<file path="src/rtl/systolic_chain_if.sv">
// ============================================================================
// Module      : systolic_chain_if
// Description : TinyTapeout-style tile pins (enable, data, control, readout)
//               bundled for the systolic MAC chain.
// Revision    : 1.0 - initial release
// ============================================================================
`default_nettype none

interface systolic_chain_if;
    logic       ena;
    logic [7:0] ui_in;
    logic [7:0] uio_in;
    logic [7:0] uo_out;
    logic [7:0] uio_out;
    logic [7:0] uio_oe;

    modport master (
        output ena,
        output ui_in,
        output uio_in,
        input  uo_out,
        input  uio_out,
        input  uio_oe
    );

    modport slave (
        input  ena,
        input  ui_in,
        input  uio_in,
        output uo_out,
        output uio_out,
        output uio_oe
    );
endinterface

`default_nettype wire

</file>
<file path="src/rtl/systolic_chain.sv">
// ============================================================================
// Module      : systolic_chain
// Description : Weight-stationary 1-D chain of signed 8x8 MAC PEs with a
//               byte-muxed accumulator readout. Optional macro
//               SYSTOLIC_SATURATE_EN selects saturating accumulation with a
//               sticky overflow flag; otherwise accumulators wrap.
// Revision    : 1.0 - initial release
// ============================================================================
`default_nettype none

module systolic_chain #(
    parameter int NUM_PE = 4,
    parameter int ACC_W  = 24
) (
    input  wire logic         clk,
    input  wire logic         rst,
    systolic_chain_if.slave   io_tile
);

    localparam logic [1:0] c_OP_NOP    = 2'b00;
    localparam logic [1:0] c_OP_LOAD_W = 2'b01;
    localparam logic [1:0] c_OP_STREAM = 2'b10;
    localparam logic [1:0] c_OP_CLEAR  = 2'b11;

    logic signed [7:0]       r_w   [NUM_PE];
    logic signed [7:0]       r_a   [NUM_PE];
    logic signed [ACC_W-1:0] r_acc [NUM_PE];
    logic [NUM_PE-1:0]       r_v;
    logic                    r_ovf;

    logic [1:0] w_op;
    logic [1:0] w_sel_pe;
    logic [1:0] w_sel_byte;
    logic       w_unused;

    assign w_op       = io_tile.uio_in[1:0];
    assign w_sel_pe   = io_tile.uio_in[3:2];
    assign w_sel_byte = io_tile.uio_in[5:4];
    assign w_unused   = &{1'b0, io_tile.uio_in[7:6], c_OP_NOP};

    logic signed [15:0]      w_prod    [NUM_PE];
    logic signed [ACC_W-1:0] w_acc_nxt [NUM_PE];
    logic                    w_set_ovf;

`ifdef SYSTOLIC_SATURATE_EN
    localparam logic signed [ACC_W-1:0] c_ACC_MAX = {1'b0, {(ACC_W-1){1'b1}}};
    localparam logic signed [ACC_W-1:0] c_ACC_MIN = {1'b1, {(ACC_W-1){1'b0}}};
    logic signed [ACC_W:0] w_wide [NUM_PE];
`endif

    always_comb begin
        w_set_ovf = 1'b0;
        for (int i = 0; i < NUM_PE; i++) begin
            w_prod[i] = r_a[i] * r_w[i];
`ifdef SYSTOLIC_SATURATE_EN
            // One guard bit exposes overflow as a mismatch of the top two bits.
            w_wide[i] = (ACC_W+1)'(r_acc[i]) + (ACC_W+1)'(w_prod[i]);
            if (w_wide[i][ACC_W] != w_wide[i][ACC_W-1]) begin
                w_acc_nxt[i] = w_wide[i][ACC_W] ? c_ACC_MIN : c_ACC_MAX;
                if (r_v[i]) begin
                    w_set_ovf = 1'b1;
                end
            end else begin
                w_acc_nxt[i] = w_wide[i][ACC_W-1:0];
            end
`else
            w_acc_nxt[i] = r_acc[i] + ACC_W'(w_prod[i]);
`endif
        end
    end

    always_ff @(posedge clk) begin
        if (rst) begin
            for (int i = 0; i < NUM_PE; i++) begin
                r_w[i]   <= '0;
                r_a[i]   <= '0;
                r_acc[i] <= '0;
            end
            r_v   <= '0;
            r_ovf <= 1'b0;
        end else if (io_tile.ena) begin
            if (w_op == c_OP_STREAM) begin
                r_a[0] <= io_tile.ui_in;
            end
            for (int i = 1; i < NUM_PE; i++) begin
                r_a[i] <= r_a[i-1];
            end

            if (w_op == c_OP_LOAD_W) begin
                r_w[0] <= io_tile.ui_in;
                for (int i = 1; i < NUM_PE; i++) begin
                    r_w[i] <= r_w[i-1];
                end
            end

            // CLEAR wins over MAC and drops every in-flight activation.
            if (w_op == c_OP_CLEAR) begin
                r_v   <= '0;
                r_ovf <= 1'b0;
                for (int i = 0; i < NUM_PE; i++) begin
                    r_acc[i] <= '0;
                end
            end else begin
                r_v[0] <= (w_op == c_OP_STREAM);
                for (int i = 1; i < NUM_PE; i++) begin
                    r_v[i] <= r_v[i-1];
                end
                for (int i = 0; i < NUM_PE; i++) begin
                    if (r_v[i]) begin
                        r_acc[i] <= w_acc_nxt[i];
                    end
                end
                if (w_set_ovf) begin
                    r_ovf <= 1'b1;
                end
            end
        end
    end

    // Readout view: four slots, absent PEs read as zero.
    logic [23:0] w_rd_acc [4];

    for (genvar gi = 0; gi < 4; gi++) begin : g_rd
        if (gi < NUM_PE) begin : g_live
            assign w_rd_acc[gi] = 24'(r_acc[gi]);
        end else begin : g_absent
            assign w_rd_acc[gi] = '0;
        end
    end

    logic       w_busy;
    logic [7:0] w_status;
    logic [7:0] w_rd_byte;

    assign w_busy   = |r_v;
    assign w_status = {r_ovf, w_busy, 6'b0};

    always_comb begin
        w_rd_byte = 8'h00;
        if (int'(w_sel_pe) < NUM_PE) begin
            case (w_sel_byte)
                2'd0:    w_rd_byte = w_rd_acc[w_sel_pe][7:0];
                2'd1:    w_rd_byte = w_rd_acc[w_sel_pe][15:8];
                2'd2:    w_rd_byte = w_rd_acc[w_sel_pe][23:16];
                default: w_rd_byte = w_status;
            endcase
        end
    end

    assign io_tile.uo_out  = w_rd_byte;
    assign io_tile.uio_out = w_status;
    assign io_tile.uio_oe  = 8'hC0;

endmodule

`default_nettype wire

</file>
<file path="src/flat_wrapper.sv">
// flat-port wrapper written by rule: the top's interface ports become plain ports
module systolic_chain_flat 
#(
    parameter int NUM_PE = 4,
    parameter int ACC_W  = 24
)
  (clk, rst, io_tile_ena, io_tile_ui_in, io_tile_uio_in, io_tile_uo_out, io_tile_uio_out, io_tile_uio_oe);
  systolic_chain_if io_tile_i ();
  input  wire logic clk;
  input  wire logic rst;
  input wire logic [$bits(io_tile_i.ena)-1:0] io_tile_ena;
  input wire logic [$bits(io_tile_i.ui_in)-1:0] io_tile_ui_in;
  input wire logic [$bits(io_tile_i.uio_in)-1:0] io_tile_uio_in;
  output wire logic [$bits(io_tile_i.uo_out)-1:0] io_tile_uo_out;
  output wire logic [$bits(io_tile_i.uio_out)-1:0] io_tile_uio_out;
  output wire logic [$bits(io_tile_i.uio_oe)-1:0] io_tile_uio_oe;
  assign io_tile_i.ena = io_tile_ena;
  assign io_tile_i.ui_in = io_tile_ui_in;
  assign io_tile_i.uio_in = io_tile_uio_in;
  assign io_tile_uo_out = io_tile_i.uo_out;
  assign io_tile_uio_out = io_tile_i.uio_out;
  assign io_tile_uio_oe = io_tile_i.uio_oe;
  systolic_chain #(.NUM_PE(NUM_PE), .ACC_W(ACC_W)) u_core (.clk(clk), .rst(rst), .io_tile(io_tile_i));
endmodule
</file>
<file path="config.mk">
export PLATFORM = ihp-sg13g2
export DESIGN_NAME = systolic_chain_flat
export DESIGN_NICKNAME = d
export VERILOG_FILES = /design/src/rtl/systolic_chain_if.sv /design/src/rtl/systolic_chain.sv /design/src/flat_wrapper.sv
export SDC_FILE = /design/constraint.sdc
export NUM_CORES = 1
export LEC_CHECK = 0
export BUFFER_PORTS_ARGS = -buffer_cell sg13g2_buf_2
export CAP_MARGIN = 20
export CORE_MARGIN = 20
export CORE_UTILIZATION = 41
export CTS_CLUSTER_SIZE = 7
export DETAILED_ROUTE_END_ITERATION = 10
export PLACE_DENSITY_LB_ADDON = 0.05
export SYNTH_ARGS = -nofsm -noshare
export SYNTH_HDL_FRONTEND = slang
export SYNTH_SLANG_ARGS = --single-unit
</file>
<file path="constraint.sdc">
create_clock -name clk -period 3.7 [get_ports clk]
set_clock_uncertainty 0.2 [all_clocks]
set_input_delay 0.185 -clock clk [delete_from_list [all_inputs] [get_ports clk]]
set_output_delay 0.185 -clock clk [all_outputs]
set_load 0.02 [all_outputs]
</file>
==> load_flow_metrics.sql, run 1 <==
INSERT INTO impl_metrics (metric_group, metric, value, unit) VALUES
('logic_synthesis', 'yosys.area.top_type_share', '16.2', '%'),
('route', 'wire_length_on_metal2', '63900', 'um'),
('power_and_ir_drop', 'ir_worst_vdd', '4.60', 'mV'),
('sta', 'worst_slew_pin_slew', '893', 'ps'),
('cts', 'cts_root_buffer', 'buf_16', ''),
('flow_run', 'timing.max_cap.violations', '0', ''),
('layout', 'fillerInstances', '8071', ''),
('sta', 'max_slew_margin', '64.4', '%'),
('cts', 'cts_tree', 'done', ''),
('route', 'via_per_inst', '5.85', ''),
('sta', 'timing_hold_violations_final', '0', ''),
('place', 'place_hpwl', '104000', 'um'),
('critical_path', 'cp_slowest_cell', 'dfrbpq_2', ''),
('logic_synthesis', 'synth-warning-count', '1', ''),
('sta', 'timing_max_transition_violations_final', '0', ''),
('route', 'detailedRoute.firstIterationViolations', '1311', ''),
('critical_path', 'worst-path-max-fanout', '6', ''),
('floorplan', 'pin_count', '43', ''),
('critical_path', 'worst_r2r_startpoint', 'u_core.r_a[0][29]$_SDFFCE_PN0P_', ''),
('power_and_ir_drop', 'p_int', '0.00449', 'W'),
('critical_path', 'worst_ep_required_time', '3690', 'ps'),
('layout', 'finish.net_count', '5156', ''),
('power_and_ir_drop', 'leakagePower', '4350', 'nW'),
('cts', 'cts-root-to-sink-buffers', '3', ''),
('logic_synthesis', 'syn_area', '51900', 'sq um'),
('place', 'count_of_buffers_inserted_at_the_top_level_ports', '25', ''),
('critical_path', 'worst-endpoint-arrival', '3590', 'ps'),
('place', 'finalWeightedCongestion', '0.489', ''),
('power_and_ir_drop', 'seq_power_share', '44.2', '%'),
('critical_path', 'timing.critical_path.to_type', 'flop', ''),
('logic_synthesis', 'netlist_top_cells_count', 'nand2_1, xnor2_1, o21ai_1, buf_1, a21oi_1', ''),
('global_routing', 'grt_max_degree', '17', ''),
('critical_path', 'timing.rr.end', 'u_core.r_acc[3][9]$_SDFFCE_PN0P_', ''),
('critical_path', 'worstSetupStartpoint', 'u_core.r_a[0][29]$_SDFFCE_PN0P_', ''),
('global_routing', 'wire_length_of_the_first_global_routing_pass', '192000', 'um'),
('sta', 'fin_crit_sh', '97.3', '%'),
('global_routing', 'antenna_found_initial', '0', ''),
('sta', 'finalSetupViolCount', '0', ''),
('critical_path', 'worstSetupEndpoint', 'u_core.r_acc[3][9]$_SDFFCE_PN0P_', ''),
('route', 'detail_route.wl_per_cell', '24.6', 'um'),
('sta', 'drv_fanout', '1', ''),
('cts', 'tritoncts_num_sinks', '164', ''),
('floorplan', 'rows', '93', ''),
('run_status', 'failed_checks', 'max-fanout violations', ''),
('layout', 'layout.cell_area.non_filler', '58600', 'sq um'),
('critical_path', 'worst-r2r-setup-slack', '100', 'ps'),
('layout', 'final_util', '46.9', '%'),
('sta', 'unrepaired_setup_endpoints_after_global_routing', 'true', ''),
('layout', 'insertedDiodeCount', '0', ''),
('critical_path', 'worst-setup-path-type', 'flop to flop', ''),
('critical_path', 'reg2reg_depth', '31', ''),
('layout', 'share_of_post_route_cells_with_drive_strength_above_1', '6.73', '%'),
('power_and_ir_drop', 'cellPowerDensity', '94.1', 'nW/um^2'),
('route', 'wl_metal3', '58900', 'um'),
('critical_path', 'critical_path.startpoint_type', 'flop', ''),
('run_status', 'status', 'complete, but fails checks', ''),
('power_and_ir_drop', 'share_clk_of_total_power', '49.2', '%'),
('global_routing', 'grt_pass1_vias', '29443', ''),
('logic_synthesis', 'synth_cells', '4543', ''),
('logic_synthesis', 'ys_types', '38', ''),
('floorplan', 'core_area', '125000', 'sq um'),
('cts', 'insertion_delay', '320', 'ps'),
('power_and_ir_drop', 'net-switching-power', '0.00101', 'W'),
('sta', 'layout_min_cycle_time', '3600', 'ps'),
('floorplan', 'die_area', '157000', 'sq um'),
('place', 'post_dp_cell_area', '53900', 'sq um'),
('floorplan', 'tap-cell-count', '0', ''),
('critical_path', 'critical_path.most_common_cell', 'buf_1', ''),
('layout', 'syn2layout_area_growth', '12.9', '%'),
('route', 'detailroute.wirelength.metal4', '3290', 'um'),
('global_routing', 'track_usage', '10.3', '%');
final cells by class:
cell class,count,area (sq um),area share (%)
Inverter,129,704,1.20
Clock inverter,4,21.8,0.0372
Clock buffer,49,2220,3.79
Timing Repair Buffer,921,7640,13.0
Sequential cell,164,8100,13.8
Tie cell,179,1300,2.22
Multi-Input combinational cell,3693,38600,65.9
power by group through the flow:
stage | combinational, W | sequential (W) | clock [W]
2_1_floorplan | 0.000277 | 0.00244 | 0
3_3_place_gp | 0.000336 | 0.00245 | 0
3_5_place_dp | 0.000336 | 0.00245 | 0
4_1_cts | 0.000345 | 0.00243 | 0.00274
5_1_grt | 0.000401 | 0.00243 | 0.00284
6_report | 0.000364 | 0.00243 | 0.00271
worst max-delay path: cells and delay by family (launching register included):
| kind | cells | cell delay (ps) |
|---|---|---|
| AOI/OAI and AO/OA | 6 | 720 |
| DFF | 1 | 240 |
| xor gates and xnor gates | 6 | 920 |
| and+or+nand+nor | 2 | 190 |
| buffers and inverters | 17 | 1220 |
through the flow:
step	cells	hold slack [ps]	worst slack [ps]
2_1_floorplan	4720	80.6	471
3_3_place_gp	4890	74.5	-10.9
3_5_place_dp	4890	76.5	-65.1
4_1_cts	4964	30.5	-24.4
5_1_grt	5139	31.5	-183
6_report	5139	79.2	99.2
state kept, by name (all words and copies together) (netlist names):
name and flops:
u_core.r_a 32, u_core.r_acc 96, u_core.r_v 4, u_core.r_w 32
kinds of logic (layout without fill, tap and decap cells):
group	after synthesis	after routing	share of synthesized area, %
XOR/XNOR	754	754	21.1
multiplexers	69	69	3.38
other	2	179	0.0280
flip-flops	164	164	15.5
buffers and inverters	684	1103	10.7
AO/OA/AOI/OAI	1170	1170	22.1
AND/OR/NAND/NOR	1700	1700	27.2
metal layers:
metal   up-vias  share of wire [%]  track usage (%)
Metal1    16171                  -                -
Metal2    13393                 51             23.7
Metal3      474                 47             18.0
Metal4        8                2.6           0.0968
Metal5        -              0.093                0
worst min-delay path by stage:
stage,start,endpoint,slack [ps],cells past startpoint
2_1_floorplan,io_tile_ui_in[0],u_core.r_w[0][0]$_SDFFCE_PN0P_,80,2
3_3_place_gp,u_core.r_acc[1][19]$_SDFFCE_PN0P_,u_core.r_acc[1][19]$_SDFFCE_PN0P_,70,2
3_5_place_dp,u_core.r_acc[1][19]$_SDFFCE_PN0P_,u_core.r_acc[1][19]$_SDFFCE_PN0P_,80,2
4_1_cts,io_tile_ena,u_core.r_acc[2][2]$_SDFFE_PP0P_,30,4
5_1_grt,io_tile_ena,u_core.r_acc[2][2]$_SDFFE_PP0P_,30,4
6_report,u_core.r_acc[1][19]$_SDFFCE_PN0P_,u_core.r_acc[1][19]$_SDFFCE_PN0P_,80,2
cells in the final DEF, fill, tap and decap left out, types with 7 or more instances in the layout:
cell | Yosys | routed
buf_1 | 398 | 732
nand2_1 | 641 | 626
xnor2_1 | 580 | 580
o21ai_1 | 547 | 547
a21oi_1 | 357 | 337
nor2_1 | 328 | 321
xor2_1 | 174 | 174
tiehi | 1 | 166
nand2b_1 | 146 | 145
inv_1 | 129 | 132
buf_2 | 96 | 131
nand3_1 | 128 | 128
dfrbpq_1 | 164 | 125
a22oi_1 | 107 | 107
a21o_1 | 104 | 102
and2_1 | 100 | 99
nor3_1 | 86 | 78
nor2b_1 | 66 | 63
or2_1 | 63 | 63
a221oi_1 | 49 | 49
buf_16 | 1 | 49
mux2_1 | 44 | 44
nand4_1 | 42 | 42
dfrbpq_2 | 0 | 39
buf_8 | 19 | 30
a21oi_2 | 6 | 26
mux4_1 | 25 | 25
nand3b_1 | 21 | 21
and3_1 | 21 | 21
nand2_2 | 5 | 20
or3_1 | 19 | 19
buf_4 | 41 | 17
nor4_1 | 19 | 14
tielo | 1 | 13
dlygate4sd3_1 | 0 | 11
nor3_2 | 2 | 10
nor2_2 | 2 | 9
nor4_2 | 2 | 7
repair_timing:
action,in CTS,in global routing
hold endpoints to repair,18,0
pin swaps,12,195
hold buffers,11,0
setup buffers,10,178
endpoints found under the setup margin,5,36
resized for setup,7,196
(Power assumes the default switching activity.)
==> run 2, diff against run 1 <==
--- a/config.mk
+++ b/config.mk
@@ -11,7 +11,7 @@
 export CORE_UTILIZATION = 41
 export CTS_CLUSTER_SIZE = 7
 export DETAILED_ROUTE_END_ITERATION = 10
-export PLACE_DENSITY_LB_ADDON = 0.05
+export PLACE_DENSITY = 0.61
 export SYNTH_ARGS = -nofsm -noshare
 export SYNTH_HDL_FRONTEND = slang
 export SYNTH_SLANG_ARGS = --single-unit
==> run 2 against run 1 <==
The flow still finishes with violations (max-fanout violations). Utilization shrank 1.2 points. Combinational power shrank 2%. Routed wire length shrank 9.4%. Power shrank 0.21%. Non-clock buffer count shrank 173. Sequential power is essentially flat. Final cell count shrank 3.4%. Global-route usage shrank 1.0 points. Worst hold slack gained 4.0 ps. Via count shrank 0.25%. Largest power group unchanged. Highest routed layer unchanged.
==> load_flow_metrics.sql, run 2 (same netlist as run 1, synthesis figures left out) <==
INSERT INTO impl_metrics (metric_group, metric, value, unit) VALUES
('run_status', 'status', 'complete, but fails checks', ''),
('run_status', 'failed_checks', 'max-fanout violations', ''),
('critical_path', 'worst-setup-path-type', 'flop to flop', ''),
('cts', 'cts_tree', 'done', ''),
('route', 'detailedRoute.firstIterationViolations', '1786', ''),
('sta', 'finalSetupViolCount', '0', ''),
('route', 'post-route-drc-count', '0', ''),
('floorplan', 'rows', '93', ''),
('critical_path', 'worst_r2r_startpoint', 'u_core.r_a[0][19]$_SDFFCE_PN0P_', ''),
('layout', 'largest_reg_flops', '96', ''),
('floorplan', 'core_area', '125000', 'sq um'),
('layout', 'insertedDiodeCount', '0', ''),
('route', 'firstDrtPassIters', '5', ''),
('sta', 'timing_hold_violations_final', '0', ''),
('critical_path', 'worst-path-buf-inv', '8', ''),
('sta', 'max_slew_margin', '77.0', '%'),
('route', 'antenna_left', '0', ''),
('power_and_ir_drop', 'sw_ratio', '18.2', '%'),
('floorplan', 'floorplan.die.height', '396', 'um'),
('route', 'detail_route.wl_per_cell', '23.0', 'um'),
('critical_path', 'critical_path_cell_count', '28', ''),
('layout', 'layout.cells.most_common', 'nand2_1', ''),
('route', 'via_per_inst', '6.04', ''),
('global_routing', 'globalRoute.totalOverflow', '0', ''),
('critical_path', 'worst-r2r-setup-slack', '140', 'ps'),
('global_routing', 'grt_pass1_vias', '27834', ''),
('power_and_ir_drop', 'seq_power_share', '44.2', '%'),
('cts', 'total_cts_buffers', '49', ''),
('cts', 'insertion_delay', '320', 'ps'),
('global_routing', 'wire_length_of_the_first_global_routing_pass', '177000', 'um'),
('route', 'drt-total-wl', '114000', 'um'),
('critical_path', 'timing.critical_path.to_type', 'flop', ''),
('hold_path', 'hp_class', 'flop to flop', ''),
('global_routing', 'antenna_found_initial', '2', ''),
('place', 'finalWeightedCongestion', '0.474', ''),
('cts', 'cts-root-to-sink-buffers', '3', ''),
('cts', 'tritoncts_num_sinks', '164', ''),
('critical_path', 'worst-path-max-fanout', '5', ''),
('sta', 'unrepaired_setup_endpoints_after_global_routing', 'true', ''),
('global_routing', 'grt_max_degree', '17', ''),
('cts', 'ctsHtreeMaxLevel', '5', ''),
('route', 'vias', '29972', ''),
('global_routing', 'track_usage', '9.30', '%'),
('critical_path', 'worst_ep_required_time', '3690', 'ps'),
('layout', 'largest-register', 'u_core.r_acc', ''),
('sta', 'fin_crit_sh', '96.1', '%'),
('sta', 'achievable-frequency', '0.281', 'GHz'),
('sta', 'timing_max_transition_violations_final', '0', ''),
('power_and_ir_drop', 'ir_worst_vdd', '4.53', 'mV'),
('critical_path', 'reg2reg_depth', '28', ''),
('critical_path', 'worstSetupStartpoint', 'u_core.r_a[0][19]$_SDFFCE_PN0P_', ''),
('power_and_ir_drop', 'finalPower', '0.00550', 'W'),
('critical_path', 'cp_slowest_cell', 'dfrbpq_1', ''),
('power_and_ir_drop', 'net-switching-power', '0.00100', 'W'),
('floorplan', 'tap-cell-count', '0', ''),
('flow_run', 'timing.max_cap.violations', '0', ''),
('floorplan', 'pin_count', '43', ''),
('sta', 'layout_min_cycle_time', '3560', 'ps'),
('critical_path', 'worstSetupEndpoint', 'u_core.r_acc[2][11]$_SDFFE_PP0P_', ''),
('layout', 'syn2layout_area_growth', '9.99', '%'),
('floorplan', 'initial_utilization', '41.5', '%'),
('critical_path', 'critical_path.most_common_cell', 'buf_1', ''),
('power_and_ir_drop', 'leakagePower', '4440', 'nW'),
('power_and_ir_drop', 'cellPowerDensity', '96.4', 'nW/um^2'),
('critical_path', 'cpLargestDelayFamily', 'compound AO/OA/AOI/OAI gates', ''),
('cts', 'cts_root_buffer', 'buf_16', ''),
('power_and_ir_drop', 'comb_power_share', '6.5', '%'),
('cts', 'cts_clk_pin_slew_worst_paths', '20', 'ps'),
('critical_path', 'slowest_delay', '190', 'ps'),
('critical_path', 'critical_path.startpoint_type', 'flop', ''),
('power_and_ir_drop', 'share_clk_of_total_power', '49.3', '%'),
('critical_path', 'timing.rr.end', 'u_core.r_acc[2][11]$_SDFFE_PP0P_', ''),
('sta', 'worst_slew_pin_slew', '575', 'ps'),
('layout', 'most-common-layout-cells', 'nand2_1, buf_1, xnor2_1, o21ai_1, a21oi_1', ''),
('place', 'place_hpwl', '92500', 'um'),
('sta', 'final_ws_setup', '145', 'ps'),
('sta', 'drv_fanout', '1', ''),
('layout', 'finish.net_count', '4983', ''),
('floorplan', 'die_x', '396', 'um'),
('critical_path', 'worst-endpoint-arrival', '3550', 'ps'),
('layout', 'biggestRegsByFlops', 'u_core.r_acc: 96 flops, u_core.r_a: 32 flops, u_core.r_w: 32 flops', ''),
('layout', 'fillerInstances', '8036', ''),
('place', 'detailedPlace.worstSlack', '-58.8', 'ps'),
('floorplan', 'die_area', '157000', 'sq um'),
('power_and_ir_drop', 'p_int', '0.00449', 'W'),
('layout', 'share_of_post_route_cells_with_drive_strength_above_1', '6.16', '%'),
('place', 'count_of_buffers_inserted_at_the_top_level_ports', '25', '');
==> run 2: power by group through the flow <==
stage	clock, W	sequential (W)	combinational [W]
3_3_place_gp	0	0.00245	0.000330
2_1_floorplan	0	0.00244	0.000277
5_1_grt	0.00283	0.00243	0.000393
3_5_place_dp	0	0.00245	0.000332
4_1_cts	0.00274	0.00243	0.000342
6_report	0.00271	0.00243	0.000356
==> run 2: worst min path at each step <==
stage,startpoint,end,slack (ps),cells after the start
2_1_floorplan,io_tile_ui_in[0],u_core.r_w[0][0]$_SDFFCE_PN0P_,80,2
3_3_place_gp,u_core.r_acc[1][19]$_SDFFCE_PN0P_,u_core.r_acc[1][19]$_SDFFCE_PN0P_,70,2
4_1_cts,u_core.r_acc[1][19]$_SDFFCE_PN0P_,u_core.r_acc[1][19]$_SDFFCE_PN0P_,90,2
3_5_place_dp,u_core.r_acc[1][19]$_SDFFCE_PN0P_,u_core.r_acc[1][19]$_SDFFCE_PN0P_,80,2
6_report,u_core.r_acc[1][19]$_SDFFCE_PN0P_,u_core.r_acc[1][19]$_SDFFCE_PN0P_,80,2
5_1_grt,u_core.r_acc[0][21]$_SDFFCE_PN0P_,u_core.r_acc[0][21]$_SDFFCE_PN0P_,110,2
==> run 2: timing repair <==
item / in CTS / in global routing
gates resized for setup: 14 / 160
setup buffers: 14 / 146
endpoints found under the hold margin: 23 / 0
pin swaps: 17 / 188
setup endpoints to repair: 9 / 34
hold buffers: 13 / 0
==> run 2: stage by stage <==
step           std cells  util (%)  cell area [sq um]  TNS, ps  hold slack, ps
2_1_floorplan       4720         -              53200        0            80.6
3_3_place_gp        4741      42.2              52700        0            74.1
3_5_place_dp        4741      42.2              52700     -108            84.1
4_1_cts             4821      44.3              55300        0            90.8
5_1_grt             4966      45.7              57100    -1110             111
6_report            4966      45.7              57100        0            83.2
==> run 2: metal layers <==
layer   vias to the layer above  wire length (um)  global-route usage, %
Metal5                        -               132                      0
Metal4                       12              4370                  0.116
Metal3                      687             50200                   15.1
Metal2                    13458             59700                   22.7
Metal1                    15815                 -                      -
==> run 2: area by class of cell <==
type                            count  area [sq um]  area share (%)
Sequential cell                   164          8090            14.2
Clock inverter                      4          21.8          0.0382
Clock buffer                       49          2220            3.90
Multi-Input combinational cell   3693         38600            67.7
Timing Repair Buffer              748          6110            10.7
Tie cell                          179          1300            2.28
Inverter                          129           702            1.23
==> run 2: worst reg2reg max path, delay by kind of cell, from the launching register on <==
family,cells,stage delay [ps]
and+or+nand+nor,6,610
xor gates and xnor gates,5,760
AOI/OAI and AO/OA,9,1010
buffers and inverters,8,670
DFF,1,190
==> run 3, diff against run 2 <==
--- a/config.mk
+++ b/config.mk
@@ -5,13 +5,14 @@
 export SDC_FILE = /design/constraint.sdc
 export NUM_CORES = 1
 export LEC_CHECK = 0
+export ABC_AREA = 1
 export BUFFER_PORTS_ARGS = -buffer_cell sg13g2_buf_2
-export CAP_MARGIN = 20
+export CAP_MARGIN = 5
 export CORE_MARGIN = 20
 export CORE_UTILIZATION = 41
 export CTS_CLUSTER_SIZE = 7
 export DETAILED_ROUTE_END_ITERATION = 10
-export PLACE_DENSITY = 0.61
+export PLACE_DENSITY_LB_ADDON = 0.08
 export SYNTH_ARGS = -nofsm -noshare
 export SYNTH_HDL_FRONTEND = slang
 export SYNTH_SLANG_ARGS = --single-unit
==> run 3 against run 2 <==
The flow finishes with violations (max-fanout violations, negative setup slack). Global-route usage down 0.39 points. Power down 1.8%. Final cell count down 8.0%. Combinational power down 22%. Critical path type unchanged. Largest cell class unchanged. Worst hold slack worse by 5.3 ps. Routed wire length down 15%. Register-to-register slack worse by 160 ps. Critical path depth up 13. Setup slack worse by 160 ps. Cell area down 11%. Largest power group unchanged.
==> load_flow_metrics.sql, run 3 <==
INSERT INTO impl_metrics (metric_group, metric, value, unit) VALUES
('run_status', 'status', 'complete, but fails checks', ''),
('run_status', 'failed_checks', 'max-fanout violations, negative setup slack', ''),
('cts', 'ctsHtreeMaxLevel', '5', ''),
('layout', 'area.sequential', '8120', 'sq um'),
('sta', 'final_ws_setup', '-18.5', 'ps'),
('power_and_ir_drop', 'ir_worst_vdd', '8.97', 'mV'),
('place', 'count_of_buffers_inserted_at_the_top_level_ports', '25', ''),
('global_routing', 'grt_pass1_vias', '23887', ''),
('critical_path', 'timing.critical_path.to_type', 'flop', ''),
('power_and_ir_drop', 'seq_power_share', '45.1', '%'),
('sta', 'max_slew_margin', '83.5', '%'),
('logic_synthesis', 'netlist_top_cells_count', 'nand2_1, inv_1, xnor2_1, a21oi_1, nor2_1', ''),
('logic_synthesis', 'yosys.area.top_type_share', '17.6', '%'),
('flow_run', 'timing.max_cap.violations', '0', ''),
('sta', 'finalSetupViolCount', '1', ''),
('route', 'vias', '24525', ''),
('critical_path', 'critical_path.startpoint_type', 'flop', ''),
('floorplan', 'die_x', '373', 'um'),
('logic_synthesis', 'netlist_top_cells_area', 'dfrbpq_1, xnor2_1, nand2_1', ''),
('sta', 'worst_slew_pin_slew', '413', 'ps'),
('logic_synthesis', 'synth-warning-count', '1', ''),
('power_and_ir_drop', 'leakagePower', '3850', 'nW'),
('layout', 'largest_reg_flops', '96', ''),
('cts', 'cts_root_buffer', 'buf_16', ''),
('route', 'via_per_inst', '5.37', ''),
('power_and_ir_drop', 'p_int', '0.00443', 'W'),
('sta', 'holdWs', '77.9', 'ps'),
('logic_synthesis', 'synthFlopType', 'dfrbpq_1', ''),
('cts', 'tritoncts_num_sinks', '164', ''),
('cts', 'insertion_delay', '310', 'ps'),
('power_and_ir_drop', 'share_clk_of_total_power', '49.8', '%'),
('power_and_ir_drop', 'sw_ratio', '17.8', '%'),
('logic_synthesis', 'yosys_register_bits', '164', ''),
('floorplan', 'floorplan.die.height', '373', 'um'),
('layout', 'fillerInstances', '7168', ''),
('hold_path', 'hp_class', 'input pin to flop', ''),
('layout', 'final_cells', '4567', ''),
('critical_path', 'slowest_delay', '210', 'ps'),
('floorplan', 'initial_utilization', '41.6', '%'),
('critical_path', 'worst_ep_required_time', '3680', 'ps'),
('floorplan', 'core_area', '110000', 'sq um'),
('layout', 'syn2layout_area_growth', '11.2', '%'),
('floorplan', 'tap-cell-count', '0', ''),
('layout', 'share_of_post_route_cells_with_drive_strength_above_1', '10.8', '%'),
('logic_synthesis', 'ys_types', '36', ''),
('critical_path', 'cp_slowest_cell', 'dfrbpq_2', ''),
('critical_path', 'worst-setup-path-type', 'flop to flop', ''),
('layout', 'multi_input_gate_area_in_the_final_layout', '31900', 'sq um'),
('route', 'detail_route.wl_per_cell', '21.4', 'um'),
('floorplan', 'die_area', '139000', 'sq um'),
('global_routing', 'track_usage', '8.91', '%'),
('route', 'detailedRoute.firstIterationViolations', '782', ''),
('sta', 'timing_max_transition_violations_final', '0', ''),
('place', 'place_hpwl', '80800', 'um'),
('power_and_ir_drop', 'cellPowerDensity', '107', 'nW/um^2'),
('route', 'antenna_left', '0', ''),
('global_routing', 'grt_max_degree', '17', ''),
('logic_synthesis', 'syn_area', '45600', 'sq um'),
('cts', 'cts-root-to-sink-buffers', '3', ''),
('route', 'drt-total-wl', '97800', 'um'),
('layout', 'layout.cell_area.non_filler', '50700', 'sq um'),
('cts', 'cts_tree', 'done', ''),
('critical_path', 'worst-path-max-fanout', '6', ''),
('global_routing', 'globalRoute.totalOverflow', '0', ''),
('sta', 'unrepaired_setup_endpoints_after_global_routing', 'true', ''),
('sta', 'timing_hold_violations_final', '0', ''),
('route', 'post-route-drc-count', '0', ''),
('power_and_ir_drop', 'net-switching-power', '0.000962', 'W'),
('layout', 'finish.net_count', '4584', ''),
('critical_path', 'critical_path.most_common_cell', 'buf_1', ''),
('place', 'place.detailed.instances', '4276', ''),
('layout', 'layout.cells.most_common', 'nand2_1', ''),
('cts', 'total_cts_buffers', '49', ''),
('layout', 'insertedDiodeCount', '0', ''),
('sta', 'achievable-frequency', '0.269', 'GHz'),
('floorplan', 'rows', '87', ''),
('logic_synthesis', 'most_repeated_cell_in_the_gate_level_netlist_after_synthesis', 'nand2_1', ''),
('layout', 'biggestRegsByFlops', 'u_core.r_acc: 96 flops, u_core.r_a: 32 flops, u_core.r_w: 32 flops', ''),
('layout', 'largest-register', 'u_core.r_acc', ''),
('place', 'finalWeightedCongestion', '0.474', ''),
('power_and_ir_drop', 'finalPower', '0.00540', 'W'),
('logic_synthesis', 'synth_cells', '4051', ''),
('cts', 'cts_clk_pin_slew_worst_paths', '20', 'ps'),
('route', 'firstDrtPassIters', '5', ''),
('place', 'post_dp_cell_area', '45900', 'sq um'),
('layout', 'most-common-layout-cells', 'nand2_1, inv_1, xnor2_1, buf_1, a21oi_1', ''),
('sta', 'drv_fanout', '1', ''),
('global_routing', 'wire_length_of_the_first_global_routing_pass', '147000', 'um'),
('floorplan', 'pin_count', '43', ''),
('sta', 'fin_crit_sh', '100', '%'),
('global_routing', 'antenna_found_initial', '0', ''),
('logic_synthesis', 'synth_sequential_area_ratio', '17.6', '%'),
('sta', 'layout_min_cycle_time', '3720', 'ps'),
('critical_path', 'worst-endpoint-arrival', '3700', 'ps'),
('logic_synthesis', 'yosysTopAreaCell', 'dfrbpq_1', ''),
('power_and_ir_drop', 'comb_power_share', '5.1', '%'),
('logic_synthesis', 'synth.avg_cell_area', '11.3', 'sq um');
==> run 3: kinds of logic (layout without fill, tap and decap cells) <==
group / count (synthesis) / in the layout / share of synthesized area, %
AND/OR/NAND/NOR: 1617 / 1617 / 29.3
buffers and inverters: 736 / 1075 / 13.1
flip-flops: 164 / 164 / 17.6
XOR/XNOR: 738 / 738 / 23.5
AO/OA/AOI/OAI: 794 / 794 / 16.4
other: 2 / 179 / 0.0319
==> run 3: cell type report <==
cell class / instances / share of cell area (%)
inverter: 527 / 5.86
tie: 179 / 2.56
sequential: 164 / 16.0
clock inverter: 4 / 0.0430
multi-input combinational: 3149 / 62.9
timing repair buffer: 495 / 8.19
clock buffer: 49 / 4.38
==> run 3: repair_timing <==
| item | in CTS | in global routing |
|---|---|---|
| hold endpoints to repair | 17 | 0 |
| setup buffers | 1 | 229 |
| pin swaps | 0 | 184 |
| hold buffers | 10 | 0 |
| gates resized for setup | 2 | 185 |
| setup endpoints to repair | 1 | 25 |
==> run 3: final timing paths <==
| path | startpoint | end | slack [ps] | cells after the start |
|---|---|---|---|---|
| min | io_tile_ena | u_core.r_a[0][31]$_SDFFCE_PN0P_ | 80 | 5 |
| min reg2reg | u_core.r_acc[2][0]$_SDFFE_PP0P_ | u_core.r_acc[2][0]$_SDFFE_PP0P_ | 100 | 2 |
| max reg2reg | u_core.r_w[0][16]$_SDFFCE_PN0P_ | u_core.r_acc[2][6]$_SDFFE_PP0P_ | -20 | 41 |
| max | u_core.r_w[0][16]$_SDFFCE_PN0P_ | u_core.r_acc[2][6]$_SDFFE_PP0P_ | -20 | 41 |
==> run 3: routing by layer <==
layer	global-route usage (%)	vias up	wire [um]
Metal4	0	0	1600
Metal3	16.4	234	47200
Metal5	0	-	0
Metal1	-	13592	-
Metal2	19.4	10699	49000
==> run 3: stage by stage <==
stage               util [%]  TNS, ps  setup WS, ps
finish                  46.3    -18.5         -18.5
global route            46.3    -3330          -290
CTS                     44.1        0          9.72
detailed placement      41.9        0          30.8
global placement        41.9        0          84.9
floorplan                  -        0           531
==> run 3: power by group through the flow <==
stage | combinational (W) | clock [W] | sequential [W]
finish | 0.000276 | 0.00269 | 0.00243
global route | 0.000310 | 0.00281 | 0.00243
CTS | 0.000264 | 0.00272 | 0.00243
detailed placement | 0.000257 | 0 | 0.00245
global placement | 0.000256 | 0 | 0.00245
floorplan | 0.000213 | 0 | 0.00244
==> run 3: worst max-delay path: cells and delay by family (launching register included) <==
kind                   cells  cell delay [ps]
buffers and inverters     25             1680
XOR/XNOR                   4              590
flip-flops                 1              210
AO/OA/AOI/OAI              3              220
AND/OR/NAND/NOR            9              670
